File: config.mk
export PLATFORM = asap7
export DESIGN_NAME = sar_search_ctrl_flat
export DESIGN_NICKNAME = d
export VERILOG_FILES = /design/src/rtl/sar_search_ctrl_pkg.sv /design/src/rtl/sar_search_ctrl_if.sv /design/src/rtl/sar_search_ctrl_settle_timer.sv /design/src/rtl/sar_search_ctrl.sv /design/src/flat_wrapper.sv
export SDC_FILE = /design/constraint.sdc
export NUM_CORES = 1
export LEC_CHECK = 0
export ABC_CLOCK_PERIOD_IN_PS = 265
export BUFFER_PORTS_ARGS = -buffer_cell BUFx4_ASAP7_75t_R
export CORE_UTILIZATION = 52
export CORNER = TC
export CTS_BUF_LIST = BUFx8_ASAP7_75t_R
export CTS_CLUSTER_SIZE = 24
export DETAILED_ROUTE_END_ITERATION = 8
export PLACE_DENSITY = 0.78
export SLEW_MARGIN = 20
export SYNTH_ARGS = -nofsm -noshare
export SYNTH_HDL_FRONTEND = slang
export SYNTH_SLANG_ARGS = --single-unit
File: constraint.sdc
# times in ps, capacitances in fF
create_clock -name clk -period 265 [get_ports clk]
set_clock_uncertainty 20 [all_clocks]
set_input_delay 79.5 -clock clk [delete_from_list [all_inputs] [get_ports clk]]
set_output_delay 79.5 -clock clk [all_outputs]
set_load 0.5 [all_outputs]
File: src/rtl/sar_search_ctrl_pkg.sv
// Shared types and helpers for the successive-approximation search controller.
package sar_pkg;

    typedef enum logic [1:0] {
        IDLE,
        SETTLE,
        CONV,
        DONE
    } sar_state_t;

    localparam int unsigned SETTLE_W = 4;

    // Comparator flag bundle as sampled by the controller.
    typedef struct packed {
        logic e;
        logic g;
        logic l;
    } cmp_flags_t;

    // High when exactly one of the three comparator flags is set.
    function automatic logic onehot3(input logic e, input logic g, input logic l);
        return (e & ~g & ~l) | (~e & g & ~l) | (~e & ~g & l);
    endfunction

endpackage

File: src/rtl/sar_search_ctrl_if.sv
// Request/comparator/result bundle for sar_search_ctrl.
// slave = the controller, master = the requester plus external comparator.
interface sar_search_ctrl_if #(
    parameter int unsigned WIDTH = 4
);
    logic             start;
    logic             cmp_e;
    logic             cmp_g;
    logic             cmp_l;
    logic [WIDTH-1:0] trial;
    logic             busy;
    logic             done;
    logic [WIDTH-1:0] result;
    logic             err;

    modport master (
        output start, cmp_e, cmp_g, cmp_l,
        input  trial, busy, done, result, err
    );

    modport slave (
        input  start, cmp_e, cmp_g, cmp_l,
        output trial, busy, done, result, err
    );
endinterface

File: src/rtl/sar_search_ctrl_settle_timer.sv
// Loadable down-counter that times comparator settling between trial codes.
module sar_settle_timer
    import sar_pkg::*;
(
    input  logic                clk,
    input  logic                rst,
    input  logic                load,
    input  logic [SETTLE_W-1:0] load_val,
    input  logic                en,
    output logic [SETTLE_W-1:0] cnt,
    output logic                zero_c
);

    logic [SETTLE_W-1:0] cnt_q;

    // Load takes priority; otherwise count down while enabled, stopping at zero.
    always_ff @(posedge clk) begin
        if (rst) begin
            cnt_q <= '0;
        end else if (load) begin
            cnt_q <= load_val;
        end else if (en && (cnt_q != '0)) begin
            cnt_q <= cnt_q - SETTLE_W'(1);
        end
    end

    assign cnt    = cnt_q;
    assign zero_c = (cnt_q == '0);

endmodule

File: src/rtl/sar_search_ctrl.sv
// Successive-approximation search controller: drives trial codes into an
// external comparator and resolves its unknown operand MSB first.
// Optional build macro: SAR_EARLY_EXIT_EN (finish as soon as the comparator
// reports equality).
module sar_search_ctrl
    import sar_pkg::*;
#(
    parameter int unsigned WIDTH  = 4,
    parameter int unsigned SETTLE = 0
) (
    input  logic           clk,
    input  logic           rst,
    sar_search_ctrl_if.slave bus
);

    localparam logic [WIDTH-1:0]    MSB_BIT    = {1'b1, {(WIDTH-1){1'b0}}};
    localparam logic [SETTLE_W-1:0] SETTLE_LD  = SETTLE_W'(SETTLE);
    // State entered after each new trial code: wait for settling only if asked to.
    localparam sar_state_t          STEP_STATE = (SETTLE != 0) ? sar_pkg::SETTLE : CONV;

    sar_state_t          state_q, state_d;
    logic [WIDTH-1:0]    trial_q, trial_d;
    logic [WIDTH-1:0]    mask_q, mask_d;
    logic [WIDTH-1:0]    result_q, result_d;
    logic                err_q, err_d;
    logic                busy_q, busy_d;
    logic                done_q, done_d;

    logic [SETTLE_W-1:0] tmr_cnt;
    logic                tmr_zero_c;
    logic                tmr_load_c;

    cmp_flags_t          flags_c;
    logic                onehot_c;
    logic [WIDTH-1:0]    kept_c;
    logic                last_c;
    logic                exit_c;
    logic                settle_end_c;

    assign flags_c      = '{e: bus.cmp_e, g: bus.cmp_g, l: bus.cmp_l};
    assign onehot_c     = onehot3(flags_c.e, flags_c.g, flags_c.l);
    // "less" means the trial overshot, so the bit under test is dropped.
    assign kept_c       = flags_c.l ? (trial_q & ~mask_q) : trial_q;
    assign last_c       = (mask_q == WIDTH'(1));
    assign settle_end_c = (tmr_cnt == SETTLE_W'(1)) || tmr_zero_c;

`ifdef SAR_EARLY_EXIT_EN
    // Equality means the remaining low bits are zero, so the trial is the answer.
    assign exit_c = flags_c.e;
`else
    assign exit_c = 1'b0;
`endif

    sar_settle_timer u_settle_timer (
        .clk      (clk),
        .rst      (rst),
        .load     (tmr_load_c),
        .load_val (SETTLE_LD),
        .en       (state_q == sar_pkg::SETTLE),
        .cnt      (tmr_cnt),
        .zero_c   (tmr_zero_c)
    );

    // State and datapath registers.
    always_ff @(posedge clk) begin
        if (rst) begin
            state_q  <= IDLE;
            trial_q  <= '0;
            mask_q   <= '0;
            result_q <= '0;
            err_q    <= 1'b0;
            busy_q   <= 1'b0;
            done_q   <= 1'b0;
        end else begin
            state_q  <= state_d;
            trial_q  <= trial_d;
            mask_q   <= mask_d;
            result_q <= result_d;
            err_q    <= err_d;
            busy_q   <= busy_d;
            done_q   <= done_d;
        end
    end

    // Next-state selection.
    always_comb begin
        state_d = state_q;
        case (state_q)
            IDLE: begin
                if (bus.start) begin
                    state_d = STEP_STATE;
                end
            end
            sar_pkg::SETTLE: begin
                if (settle_end_c) begin
                    state_d = CONV;
                end
            end
            CONV: begin
                if (!onehot_c || exit_c || last_c) begin
                    state_d = DONE;
                end else begin
                    state_d = STEP_STATE;
                end
            end
            DONE: begin
                state_d = IDLE;
            end
            default: begin
                state_d = IDLE;
            end
        endcase
    end

    // Next values of the registered outputs and search registers.
    always_comb begin
        trial_d    = trial_q;
        mask_d     = mask_q;
        result_d   = result_q;
        err_d      = err_q;
        tmr_load_c = 1'b0;
        case (state_q)
            IDLE: begin
                if (bus.start) begin
                    trial_d    = MSB_BIT;
                    mask_d     = MSB_BIT;
                    err_d      = 1'b0;
                    tmr_load_c = 1'b1;
                end
            end
            CONV: begin
                if (!onehot_c) begin
                    err_d    = 1'b1;
                    result_d = trial_q & ~mask_q;
                end else if (exit_c) begin
                    result_d = trial_q;
                end else if (last_c) begin
                    result_d = kept_c;
                end else begin
                    mask_d     = mask_q >> 1;
                    trial_d    = kept_c | (mask_q >> 1);
                    tmr_load_c = 1'b1;
                end
            end
            default: begin
            end
        endcase
        busy_d = (state_d == sar_pkg::SETTLE) || (state_d == CONV);
        done_d = (state_d == DONE);
    end

    assign bus.trial  = trial_q;
    assign bus.busy   = busy_q;
    assign bus.done   = done_q;
    assign bus.result = result_q;
    assign bus.err    = err_q;

endmodule

File: src/flat_wrapper.sv
// flat-port wrapper written by rule: the top's interface ports become plain ports
module sar_search_ctrl_flat import sar_pkg::*;
#(
    parameter int unsigned WIDTH  = 4,
    parameter int unsigned SETTLE = 0
)
  (clk, rst, bus_start, bus_cmp_e, bus_cmp_g, bus_cmp_l, bus_trial, bus_busy, bus_done, bus_result, bus_err);
  sar_search_ctrl_if #(.WIDTH(WIDTH)) bus_i ();
  input  logic clk;
  input  logic rst;
  input wire logic [$bits(bus_i.start)-1:0] bus_start;
  input wire logic [$bits(bus_i.cmp_e)-1:0] bus_cmp_e;
  input wire logic [$bits(bus_i.cmp_g)-1:0] bus_cmp_g;
  input wire logic [$bits(bus_i.cmp_l)-1:0] bus_cmp_l;
  output wire logic [$bits(bus_i.trial)-1:0] bus_trial;
  output wire logic [$bits(bus_i.busy)-1:0] bus_busy;
  output wire logic [$bits(bus_i.done)-1:0] bus_done;
  output wire logic [$bits(bus_i.result)-1:0] bus_result;
  output wire logic [$bits(bus_i.err)-1:0] bus_err;
  assign bus_i.start = bus_start;
  assign bus_i.cmp_e = bus_cmp_e;
  assign bus_i.cmp_g = bus_cmp_g;
  assign bus_i.cmp_l = bus_cmp_l;
  assign bus_trial = bus_i.trial;
  assign bus_busy = bus_i.busy;
  assign bus_done = bus_i.done;
  assign bus_result = bus_i.result;
  assign bus_err = bus_i.err;
  sar_search_ctrl #(.WIDTH(WIDTH), .SETTLE(SETTLE)) u_core (.clk(clk), .rst(rst), .bus(bus_i));
endmodule
# After elaboration in Yosys (flattened, before gate mapping)
# Cells that the tools add are included.
# classes
n_addsub,1
eq_ne,13
mux,21
n_bitwise,14
n_reduce_logical,13
# op_table
operator,count
$mux 4,8
$pmux 4 s2,2
$eq 2x2->1 const B,4
$eq 4x1->1 const B,2
$ne 2x2->1 const B,4
$pmux 2 s4,1
$and 1x1->1,6
$mux 1,6
$and 4x4->4,1
$eq 2x1->1 const B,2
$logic_not 4->1,1
$mux 2,2
$not 4->4,1
$or 4x3->4,1
$pmux 1 s2,2
$reduce_and 4->1,1
$reduce_bool 4->1,1
$sub 4x1->4 const B,1
$logic_or 1x1->1,3
$not 1->1,3
$reduce_and 3->1,1
$logic_not 2->1,1
$ne 2x1->1 const B,1
$or 1x1->1,2
other kinds (5),5
# word_totals
regBits,21
inputBits,6
output_inout_bits,11
word_cells,70

# Depth between registers and ports, before layout
# Gate-level depths: netlist of run 1.
# logic_depth
word_depth,11
mapped_depth,6
mapped_depth_nobuf,5

# Cells and area by module
# From an unflattened synthesis of run 1, not the netlist that was laid out.
# hier_totals
cells_unflattened,138
area_unflattened_um2,16.607
# modules_own_cells
module,n_inst,cells_per_inst,area_per_inst_um2,seq_area_each_um2
sar_search_ctrl,1,109,13.093,4.957
sar_settle_timer,1,29,3.514,1.166

# Worst setup path after synthesis of run 1
# No wires, ideal clock.
# synth_path
path_kind,input to register
startpoint,input bus_cmp_l
endpoint,"register u_core.trial_q[1], in the netlist u_core.bus.trial[1]"
setup_time_ps,20.8
arrival_ps,238.6
required_ps,224.2
setup_slack_ps,-14.3
stages,6
n_path_buf,1
cell_sequence,OA21x2 -> AO21x1 -> OR4x2 -> BUFx3 -> AO21x1 -> OAI21x1
# synth_via
elab_chain_len,6
elab_cells_between_ends,13
classes_between,1 x eq/ne; 4 x mux; 7 x bitwise; 1 x reduce/logical
# synth_rtl
element,line_no,rtl
start: declaration,flat_wrapper.sv:14,input wire logic [$bits(bus_i.cmp_l)-1:0] bus_cmp_l;
$not 1->1,sar_search_ctrl_pkg.sv:22,return (e & ~g & ~l) | (~e & g & ~l) | (~e & ~g & l);
$and 1x1->1,sar_search_ctrl_pkg.sv:22,
$or 1x1->1 (2 in a row),sar_search_ctrl_pkg.sv:22,
$ne 2x1->1 (no line),n/a,
$reduce_and 4->1 (no line),n/a,
end signal: assignment,sar_search_ctrl.sv:76,trial_q <= trial_d;
end: declaration,sar_search_ctrl.sv:22,"logic [WIDTH-1:0] trial_q, trial_d;"
# Parallel ways exist; a longest one is shown, timed or not. The select of a mux whose other input is x is not followed.
# A chain may end at the register's enable or synchronous reset.

# Worst setup path in the final report of run 1
# layout_path
startpoint,"register u_core.trial_q[1], in the netlist u_core.bus.trial[1]"
endpoint,output bus_trial[1]
# layout_rtl
element,line_no,rtl
end: declaration,flat_wrapper.sv:15,output wire logic [$bits(bus_i.trial)-1:0] bus_trial;
# No word-level cell between the ends.

==> results of run 1 <==
[state kept, by name, indices dropped and copies added (netlist names)]
register	flops
u_core.bus.busy	1
u_core.bus.done	1
u_core.bus.err	1
u_core.bus.result	4
u_core.bus.trial	4
u_core.mask_q	4
u_core.state_q	2
u_core.u_settle_timer.cnt	4
[final cells by class]
cell class | count | share of cell area, %
multi-input combinational | 62 | 37.5
sequential | 21 | 33.1
timing repair buffer | 30 | 15.8
tap | 36 | 5.68
inverter | 20 | 4.73
clock buffer | 3 | 2.84
clock inverter | 1 | 0.315
[report_power, final]
group	internal [mW]	leakage (nW)	total [mW]	switching (mW)
Clock	0.0396	0.767	0.0696	0.0300
Combinational	0.0183	12.2	0.0334	0.0152
Sequential	0.0985	4.64	0.100	0.00166
Total	0.156	17.6	0.203	0.0469
[cell usage in the layout, fill, tap and decap left out, drive strengths merged]
cell type  instances
OR4                1
AND4               4
OAI21              5
INV               21
OR3                3
AOI211             1
NAND2              3
AND3               2
AO21               5
NOR3               1
DFFHQN            21
OAI22              3
OR2                1
NOR2               6
AO32               1
AND2               5
XNOR2              2
XOR2               2
OA21               8
AO22               5
OA31               1
NAND3              1
BUF               33
OA211              2
[stage by stage]
step	power, mW	setup WS [ps]
finish	0.203	9.48
global route	0.208	4.72
CTS	0.204	9.23
detailed placement	0.137	-29.9
global placement	0.136	-26.3
floorplan	0.123	-4.77
[worst max-delay path, cell delays in order, from the launching register on]
cell and delay, ps:
DFFHQNx1_ASAP7_75t_R 57, INVx1_ASAP7_75t_R 24, BUFx4_ASAP7_75t_R 30
[worst paths after layout]
check	slack (ps)	end	cells past startpoint	from
worst max-delay path	9	bus_trial[1]	2	u_core.bus.trial[1]$_SDFFE_PP0P_
worst min-delay path	32	u_core.bus.trial[1]$_SDFFE_PP0P_	1	u_core.bus.trial[1]$_SDFFE_PP0P_
worst max register to register	27	u_core.mask_q[1]$_SDFFE_PP0P_	6	u_core.mask_q[0]$_SDFFE_PP0P_
worst min register to register	32	u_core.bus.trial[1]$_SDFFE_PP0P_	1	u_core.bus.trial[1]$_SDFFE_PP0P_
[metal layers]
metal / share of wire, % / GRT usage (%) / up-vias
M1: - / - / 417
M2: 39 / 12.6 / 507
M3: 48 / 12.0 / 47
M4: 6.9 / 2.05 / 15
M5: 5.2 / 3.35 / 0
M6: 0 / 0 / 0
M7: 0 / 0 / -
[cell families (layout without fill, tap and decap cells)]
family	after synthesis	in the layout	share of synthesized area (%)
buffers and inverters	22	54	7.35
AO/OA/AOI/OAI	31	31	26.1
AND/OR/NAND/NOR	27	27	18.4
XOR/XNOR	4	4	4.66
flip-flops	21	21	43.5
==> impl_metrics.csv, run 1 <==
group,metric,value,unit
timing,rsz0062_at_grt,"false",
route,drt_drc_violations_left,0,
critical_path,worst_setup_path_end_kind,"output port",
timing,timing.setup.tns,0,ps
cells_and_area,final_non_filler_cell_area,18.5,um2
synth,synthesis.area,14.1,um2
timing,final.hold.worst_slack,32.0,ps
die,placeableCoreArea,24.9,um2
clock_network,clock_path_buffers,2,
cells_and_area,antennaDiodeCount,0,
place,dp_hpwl,189,um
timing,slew_violations,0,
timing,finalHoldViolations,0,
synth,synthesis.instances,105,
route,avgRoutedWirePerCell,1.34,um
pwr,total_leakage_power,17.6,nW
clock_network,clk_latency,45,ps
synth,synth.yosys.warnings,1,
cells_and_area,share_of_post_route_cells_with_drive_strength_above_1,40.9,%
synth,yosysSeqAreaShare,43.5,%
clock_network,clkTransAtPathRegs,16,ps
pwr,irDropWorstVdd,7.21,mV
timing,final_min_period_over_clock_period,96.4,%
route,m2_length,90,um
synth,synth_seq_cells,21,
clock_network,cts_buffers,3,
route,drt-pass1-iter-count,2,
global_route,pin_count_of_the_biggest_net_entering_global_routing,13,
place,gpl.final_weighted_congestion,0.499,
timing,timing.final.setup_violations,0,
pwr,cellPowerDensity,11000,nW/um2
route,wl_m4,16,um
synth,synth_top_cells_by_count,"DFFHQNx1_ASAP7_75t_R (21), INVx1_ASAP7_75t_R (20), OA21x2_ASAP7_75t_R (8), NOR2x1_ASAP7_75t_R (6)",
place,placedInstanceArea,17.9,um2
global_route,global_route_wire_length_before_repair,398,um
route,dr_wl_m3,111,um
cells_and_area,utilization,74.2,%
timing,fmax,3910,MHz
route,antenna_left,0,
die,io_pins,17,
run,maxCapViolCount,0,
cells_and_area,areaGrowthSynthToFinish,31.3,%
synth,synth_top_area_cell,"DFFHQNx1_ASAP7_75t_R",
clock_network,cts_sinks,21,
critical_path,crit_path_max_fanout,3,
synth,synth_area_per_cell,0.134,um2
synth,synth.distinct_cells,26,
cells_and_area,finalNetCount,144,
route,via_count,986,
cells_and_area,seq_area,6.12,um2
clock_network,hold_buffers,0,
route,postRouteWirelength,232,um
timing,timing.final.crit_period,256,ps
global_route,via_count_of_the_first_global_routing_pass,950,
cells_and_area,multi_input_area,6.94,um2
clock_network,cts_post_setup_buffers_inserted,0,
synth,synth_top_area_share,43.5,%
place,placed_cells_incl_taps,169,
cells_and_area,nFillCells,134,
clock_network,cts_tree,"built",
die,fp.dieW,7.20,um
outcome,outcome,"finished, final reports clean",
clock_network,clk_root_buffer_cell,"BUFx8_ASAP7_75t_R",
clock_network,cts-htree-levels,1,
route,drt-initial-drc-count,23,
synth,asyncSetResetFlopFracSynth,0,%
cells_and_area,post_layout_instance_count_excluding_filler_cells,173,
critical_path,worst-endpoint-required,166,ps
critical_path,crit_arrival,156,ps
timing,worstMarginPinSlew,54.9,ps
synth,dominantRegCellSynth,"DFFHQNx1_ASAP7_75t_R",
die,initial_core_util,56.5,%
global_route,grtUsageTotal,6.09,%
worst_hold_path,worst_hold_path_type,"flop to flop",
die,die_area,51.9,um2
route,avgViaCountPerCell,5.70,
synth,synth_most_common_cell,"DFFHQNx1_ASAP7_75t_R",
global_route,grt_overflow,0,
synth,synth_fp_nets,111,
die,die_h,7.20,um
die,std_cell_rows,18,
critical_path,critPathKind,"flop to output port",
critical_path,critPathLaunchType,"flop",
clock_network,ctsResizeCount,0,
place,numPortBuffers,16,
synth,synth_area_leaders,"DFFHQNx1_ASAP7_75t_R (43%), INVx1_ASAP7_75t_R (6.2%), OA21x2_ASAP7_75t_R (5.8%)",
timing,timing.max_slew.rel_slack,82.9,%
No activity file was read; power rests on OpenSTA's default activity.
==> run 2, diff against run 1 <==
Settings changed: BUFFER_PORTS_ARGS -buffer_cell BUFx4_ASAP7_75t_R to -buffer_cell BUFx2_ASAP7_75t_R, PLACE_DENSITY 0.78 to 0.77.
==> run 2 against run 1 <==
- clock power barely moved
- wire length rose by 1.3%
- design area fell by 3.0%
- maximum frequency rose by 3.3%
- critical path depth did not move
- sequential power barely moved
- combinational power fell by 4%
- count of clock-buffer cells in the layout did not move
- non-clock buffer count fell by 1
- worst hold slack got worse by 0.38 ps
- highest routed layer unchanged
==> impl_metrics.csv, run 2 (synthesis results as in run 1) <==
group,metric,value,unit
outcome,outcome,"finished, final reports clean",
global_route,grtUsageTotal,6.28,%
route,via_count,975,
timing,timing.max_slew.rel_slack,83.0,%
place,dp_hpwl,191,um
pwr,cellPowerDensity,11200,nW/um2
cells_and_area,nFillCells,149,
global_route,via_count_of_the_first_global_routing_pass,1014,
route,m2_length,92,um
route,wl_m4,14,um
global_route,grt_overflow,0,
clock_network,clk_root_buffer_cell,"BUFx8_ASAP7_75t_R",
clock_network,ctsResizeCount,0,
die,io_pins,17,
critical_path,critPathKind,"flop to output port",
place,placedInstanceArea,17.4,um2
clock_network,cts_sinks,21,
cells_and_area,layout_commonest_cell,"DFFHQNx1_ASAP7_75t_R",
die,fp.dieW,7.20,um
pwr,clock_power_share,34.6,%
timing,fmax,4040,MHz
critical_path,worst-endpoint-required,166,ps
route,dr_wl_m3,117,um
pwr,comb_power_share,15.8,%
cells_and_area,antennaDiodeCount,0,
timing,final.hold.worst_slack,31.6,ps
place,placed_cells_incl_taps,168,
critical_path,crit-reg2reg-capture,"u_core.u_settle_timer.cnt[3]$_SDFFE_PP0P_",
pwr,share_seq_of_total_power,49.6,%
clock_network,clkTransAtPathRegs,15,ps
die,std_cell_rows,18,
critical_path,worst_setup_path_end_kind,"output port",
die,die_h,7.20,um
clock_network,cts-htree-levels,1,
critical_path,slowest_delay,57,ps
clock_network,clk_latency,46,ps
run,maxCapViolCount,0,
worst_hold_path,hold_path.startpoint,"u_core.bus.trial[1]$_SDFFE_PP0P_",
critical_path,crit_arrival,148,ps
route,avgRoutedWirePerCell,1.37,um
cells_and_area,final_non_filler_cell_area,17.9,um2
timing,finalHoldViolations,0,
route,drt-pass1-iter-count,3,
global_route,pin_count_of_the_biggest_net_entering_global_routing,13,
timing,worstMarginPinSlew,54.3,ps
critical_path,cp_cell_sequence,"INVx1 -> BUFx2",
cells_and_area,final_cell_mix,"DFFHQNx1_ASAP7_75t_R (21), INVx1_ASAP7_75t_R (20), BUFx2_ASAP7_75t_R (16)",
place,pre_cts_slack,-24.3,ps
die,initial_core_util,56.5,%
clock_network,cts_post_setup_buffers_inserted,0,
timing,timing.final.crit_period,247,ps
timing,post-route-worst-setup-slack,17.6,ps
cells_and_area,seq_area,6.12,um2
route,postRouteWirelength,235,um
clock_network,hold_buffers,0,
critical_path,critPathLaunchType,"flop",
clock_network,cts_buffers,3,
critical_path,setup.reg_to_reg.worst_slack,25,ps
critical_path,crit_path_slowest_cell,"DFFHQNx1_ASAP7_75t_R",
route,avgViaCountPerCell,5.67,
place,gpl.final_weighted_congestion,0.495,
die,die_area,51.9,um2
pwr,irDropWorstVdd,6.14,mV
global_route,global_route_wire_length_before_repair,413,um
clock_network,clock_path_buffers,2,
cells_and_area,finalNetCount,143,
worst_hold_path,min_delay_path_depth,1,
pwr,internal_pwr_total,154,uW
critical_path,regToRegStartpoint,"u_core.mask_q[0]$_SDFFE_PP0P_",
pwr,total_leakage_power,16.2,nW
critical_path,r2r_cells,6,
route,drt_drc_violations_left,0,
timing,rsz0062_at_grt,"false",
die,placeableCoreArea,24.9,um2
clock_network,cts_tree,"built",
worst_hold_path,timing.hold.worst_endpoint,"u_core.bus.trial[1]$_SDFFE_PP0P_",
route,antenna_left,0,
cells_and_area,multi_input_area,6.94,um2
cells_and_area,utilization,71.9,%
timing,slew_violations,0,
cells_and_area,areaGrowthSynthToFinish,27.3,%
route,drt-initial-drc-count,23,
critical_path,crit_path_max_fanout,3,
timing,final_min_period_over_clock_period,93.4,%
place,numPortBuffers,16,
pwr,sw_frac_of_total,23.4,%
cells_and_area,share_of_post_route_cells_with_drive_strength_above_1,40.4,%
worst_hold_path,worst_hold_path_type,"flop to flop",
pwr,switching_power,47.1,uW
cells_and_area,post_layout_instance_count_excluding_filler_cells,172,
timing,timing.final.setup_violations,0,
run 2: cell types whose count changed in the layout (fill, tap and decap cells not counted), sizes merged:
cell,change
BUF,-1
run 2: worst max-delay path, delay by kind of cell (launching register included):
family	cells	cell delay (ps)
buf+inv	2	47
flops	1	57
run 2: power by group through the flow:
stage          logic [mW]  clock network [mW]  registers, mW
2_1_floorplan      0.0188                   0          0.104
3_3_place_gp       0.0314                   0          0.103
3_5_place_dp       0.0318                   0          0.103
4_1_cts            0.0320              0.0710          0.100
5_1_grt            0.0333              0.0737         0.0999
6_report           0.0319              0.0697          0.100
run 2: cell type report:
class                      instances  share of cell area (%)
clock inverter                     1                   0.325
sequential                        21                    34.1
inverter                          20                    4.88
multi-input combinational         62                    38.7
timing repair buffer              29                    13.2
clock buffer                       3                    2.93
tap                               36                    5.85
run 2: metrics by stage:
step	TNS [ps]	power (mW)
finish	0	0.201
floorplan	-9.38	0.123
global placement	-272	0.135
global route	0	0.207
CTS	0	0.203
detailed placement	-301	0.135
run 2: layer usage:
layer  vias to the layer above  part of all wire, %  GRT usage [%]
M7                           -                    0              0
M6                           0                    0              0
M5                           0                  4.7           3.18
M4                          13                  6.0           2.05
M3                          30                   50           13.1
M2                         517                   39           12.4
M1                         415                    -              -
run 2: worst max-delay path by stage:
stage,start,slack (ps),endpoint
global route,u_core.bus.trial[1]$_SDFFE_PP0P_,12,bus_trial[1]
finish,u_core.bus.trial[1]$_SDFFE_PP0P_,18,bus_trial[1]
floorplan,bus_cmp_l,-5,u_core.bus.trial[1]$_SDFFE_PP0P_
detailed placement,bus_cmp_e,-24,u_core.bus.result[1]$_SDFFE_PP0P_
CTS,u_core.bus.trial[1]$_SDFFE_PP0P_,18,bus_trial[1]
global placement,bus_cmp_e,-22,u_core.bus.result[1]$_SDFFE_PP0P_
==> run 3, diff against run 2 <==
Settings changed: PLACE_DENSITY 0.77 to 0.78, TNS_END_PERCENT from default to 50.
==> run 3 against run 2 <==
- first-iteration DRC count stayed put
- sequential power hardly changed
- wire length is 1.7% lower
- utilization stayed put
- clock power hardly changed
- die area stayed put
- design area stayed put
- global-route usage is 0.13 points lower
- cell count stayed put
- largest cell class unchanged
- highest routed layer unchanged
==> impl_metrics.csv, run 3 (synthesis results as in run 1) <==
group,metric,value,unit
cells_and_area,layout_commonest_cell,"DFFHQNx1_ASAP7_75t_R",
place,placedInstanceArea,17.4,um2
clock_network,cts-htree-levels,1,
global_route,grtUsageTotal,6.15,%
critical_path,crit_path_max_fanout,3,
place,numPortBuffers,16,
global_route,grt_overflow,0,
timing,final_min_period_over_clock_period,93.7,%
critical_path,regToRegStartpoint,"u_core.mask_q[0]$_SDFFE_PP0P_",
timing,slew_violations,0,
timing,timing.max_slew.rel_slack,83.1,%
route,avgViaCountPerCell,6.04,
cells_and_area,final_cell_mix,"DFFHQNx1_ASAP7_75t_R (21), INVx1_ASAP7_75t_R (20), BUFx2_ASAP7_75t_R (16)",
cells_and_area,share_of_post_route_cells_with_drive_strength_above_1,40.4,%
route,drt-pass1-iter-count,2,
critical_path,critPathKind,"flop to output port",
critical_path,critPathLaunchType,"flop",
die,initial_core_util,56.5,%
place,placed_cells_incl_taps,168,
route,dr_wl_m3,112,um
route,drt-initial-drc-count,23,
run,maxCapViolCount,0,
clock_network,cts_buffers,3,
route,m2_length,88,um
pwr,total_power,201,uW
cells_and_area,post_layout_instance_count_excluding_filler_cells,172,
route,antenna_left,0,
critical_path,slowest_delay,57,ps
global_route,global_route_wire_length_before_repair,404,um
route,drt_drc_violations_left,0,
worst_hold_path,worst_hold_path_type,"flop to flop",
pwr,total_leakage_power,16.2,nW
route,postRouteWirelength,231,um
critical_path,setup.reg_to_reg.worst_slack,26,ps
timing,post-route-worst-setup-slack,16.8,ps
critical_path,crit_path_slowest_cell,"DFFHQNx1_ASAP7_75t_R",
clock_network,cts_post_setup_buffers_inserted,0,
critical_path,r2r_cells,6,
worst_hold_path,hold_path.startpoint,"u_core.bus.trial[1]$_SDFFE_PP0P_",
global_route,via_count_of_the_first_global_routing_pass,1000,
die,std_cell_rows,18,
cells_and_area,areaGrowthSynthToFinish,27.3,%
timing,fmax,4030,MHz
critical_path,crit-reg2reg-capture,"u_core.u_settle_timer.cnt[3]$_SDFFE_PP0P_",
place,dp_hpwl,186,um
worst_hold_path,timing.hold.worst_endpoint,"u_core.bus.trial[1]$_SDFFE_PP0P_",
clock_network,hold_buffers,0,
clock_network,clk_latency,45,ps
clock_network,clkTransAtPathRegs,15,ps
route,via_count,1039,
clock_network,ctsResizeCount,0,
clock_network,clk_root_buffer_cell,"BUFx8_ASAP7_75t_R",
timing,timing.setup.tns,0,ps
cells_and_area,finalNetCount,143,
outcome,outcome,"finished, final reports clean",
critical_path,worst_setup_path_end_kind,"output port",
timing,timing.final.setup_violations,0,
timing,timing.final.crit_period,248,ps
die,die_h,7.20,um
pwr,cellPowerDensity,11200,nW/um2
critical_path,worst-endpoint-required,166,ps
worst_hold_path,min_delay_path_depth,1,
cells_and_area,antennaDiodeCount,0,
timing,rsz0062_at_grt,"false",
die,placeableCoreArea,24.9,um2
critical_path,crit_arrival,149,ps
cells_and_area,final_non_filler_cell_area,17.9,um2
die,fp.dieW,7.20,um
critical_path,cp_cell_sequence,"INVx1 -> BUFx2",
route,wl_m4,16,um
route,avgRoutedWirePerCell,1.34,um
timing,worstMarginPinSlew,53.9,ps
place,pre_cts_slack,-24.9,ps
clock_network,cts_sinks,21,
timing,finalHoldViolations,0,
place,gpl.final_weighted_congestion,0.482,
pwr,irDropWorstVdd,6.02,mV
die,io_pins,17,
clock_network,clock_path_buffers,2,
global_route,pin_count_of_the_biggest_net_entering_global_routing,13,
clock_network,cts_tree,"built",
die,die_area,51.9,um2
run 3: cell counts in the layout (fill, tap and decap cells not counted):
Identical to the previous run, type by type.
run 3: area by class of cell:
cell class / instances / area, um2
Timing Repair Buffer: 29 / 2.36
Sequential cell: 21 / 6.12
Tap cell: 36 / 1.05
Multi-Input combinational cell: 62 / 6.94
Clock inverter: 1 / 0.0583
Inverter: 20 / 0.875
Fill cell: 133 / 7.00
Clock buffer: 3 / 0.525
run 3: layer usage:
layer | up-vias | global-route usage, % | part of all wire, %
M1 | 414 | - | -
M6 | 0 | 0 | 0
M3 | 47 | 11.9 | 48
M5 | 0 | 3.27 | 5.2
M2 | 564 | 12.7 | 38
M7 | - | 0 | 0
M4 | 14 | 2.46 | 6.9
run 3: report_power, final:
part	switching (mW)	total [mW]	internal, mW
Clock	0.0301	0.0696	0.0396
Combinational	0.0153	0.0317	0.0164
Sequential	0.00164	0.100	0.0985
Total	0.0470	0.201	0.154
run 3: worst max-delay path by stage:
stage | from | to | slack, ps
3_5_place_dp | bus_cmp_e | u_core.mask_q[2]$_SDFFE_PP0P_ | -25
2_1_floorplan | bus_cmp_l | u_core.bus.trial[1]$_SDFFE_PP0P_ | -5
3_3_place_gp | bus_cmp_e | u_core.bus.result[1]$_SDFFE_PP0P_ | -22
5_1_grt | u_core.bus.trial[1]$_SDFFE_PP0P_ | bus_trial[1] | 9
4_1_cts | u_core.bus.trial[1]$_SDFFE_PP0P_ | bus_trial[1] | 17
6_report | u_core.bus.trial[1]$_SDFFE_PP0P_ | bus_trial[1] | 17
run 3: stage by stage:
step | utilization [%] | hold WS (ps)
6_report | 71.9 | 32.7
5_1_grt | 71.9 | 35.7
4_1_cts | 71.9 | 32.6
3_5_place_dp | 69.6 | 32.4
3_3_place_gp | 69.6 | 31.3
2_1_floorplan | - | 30.2
run 3: worst max-delay path, delay by kind of cell, from the launching register on:
kind     cells  cell delay, ps
flops        1              57
buf+inv      2              47
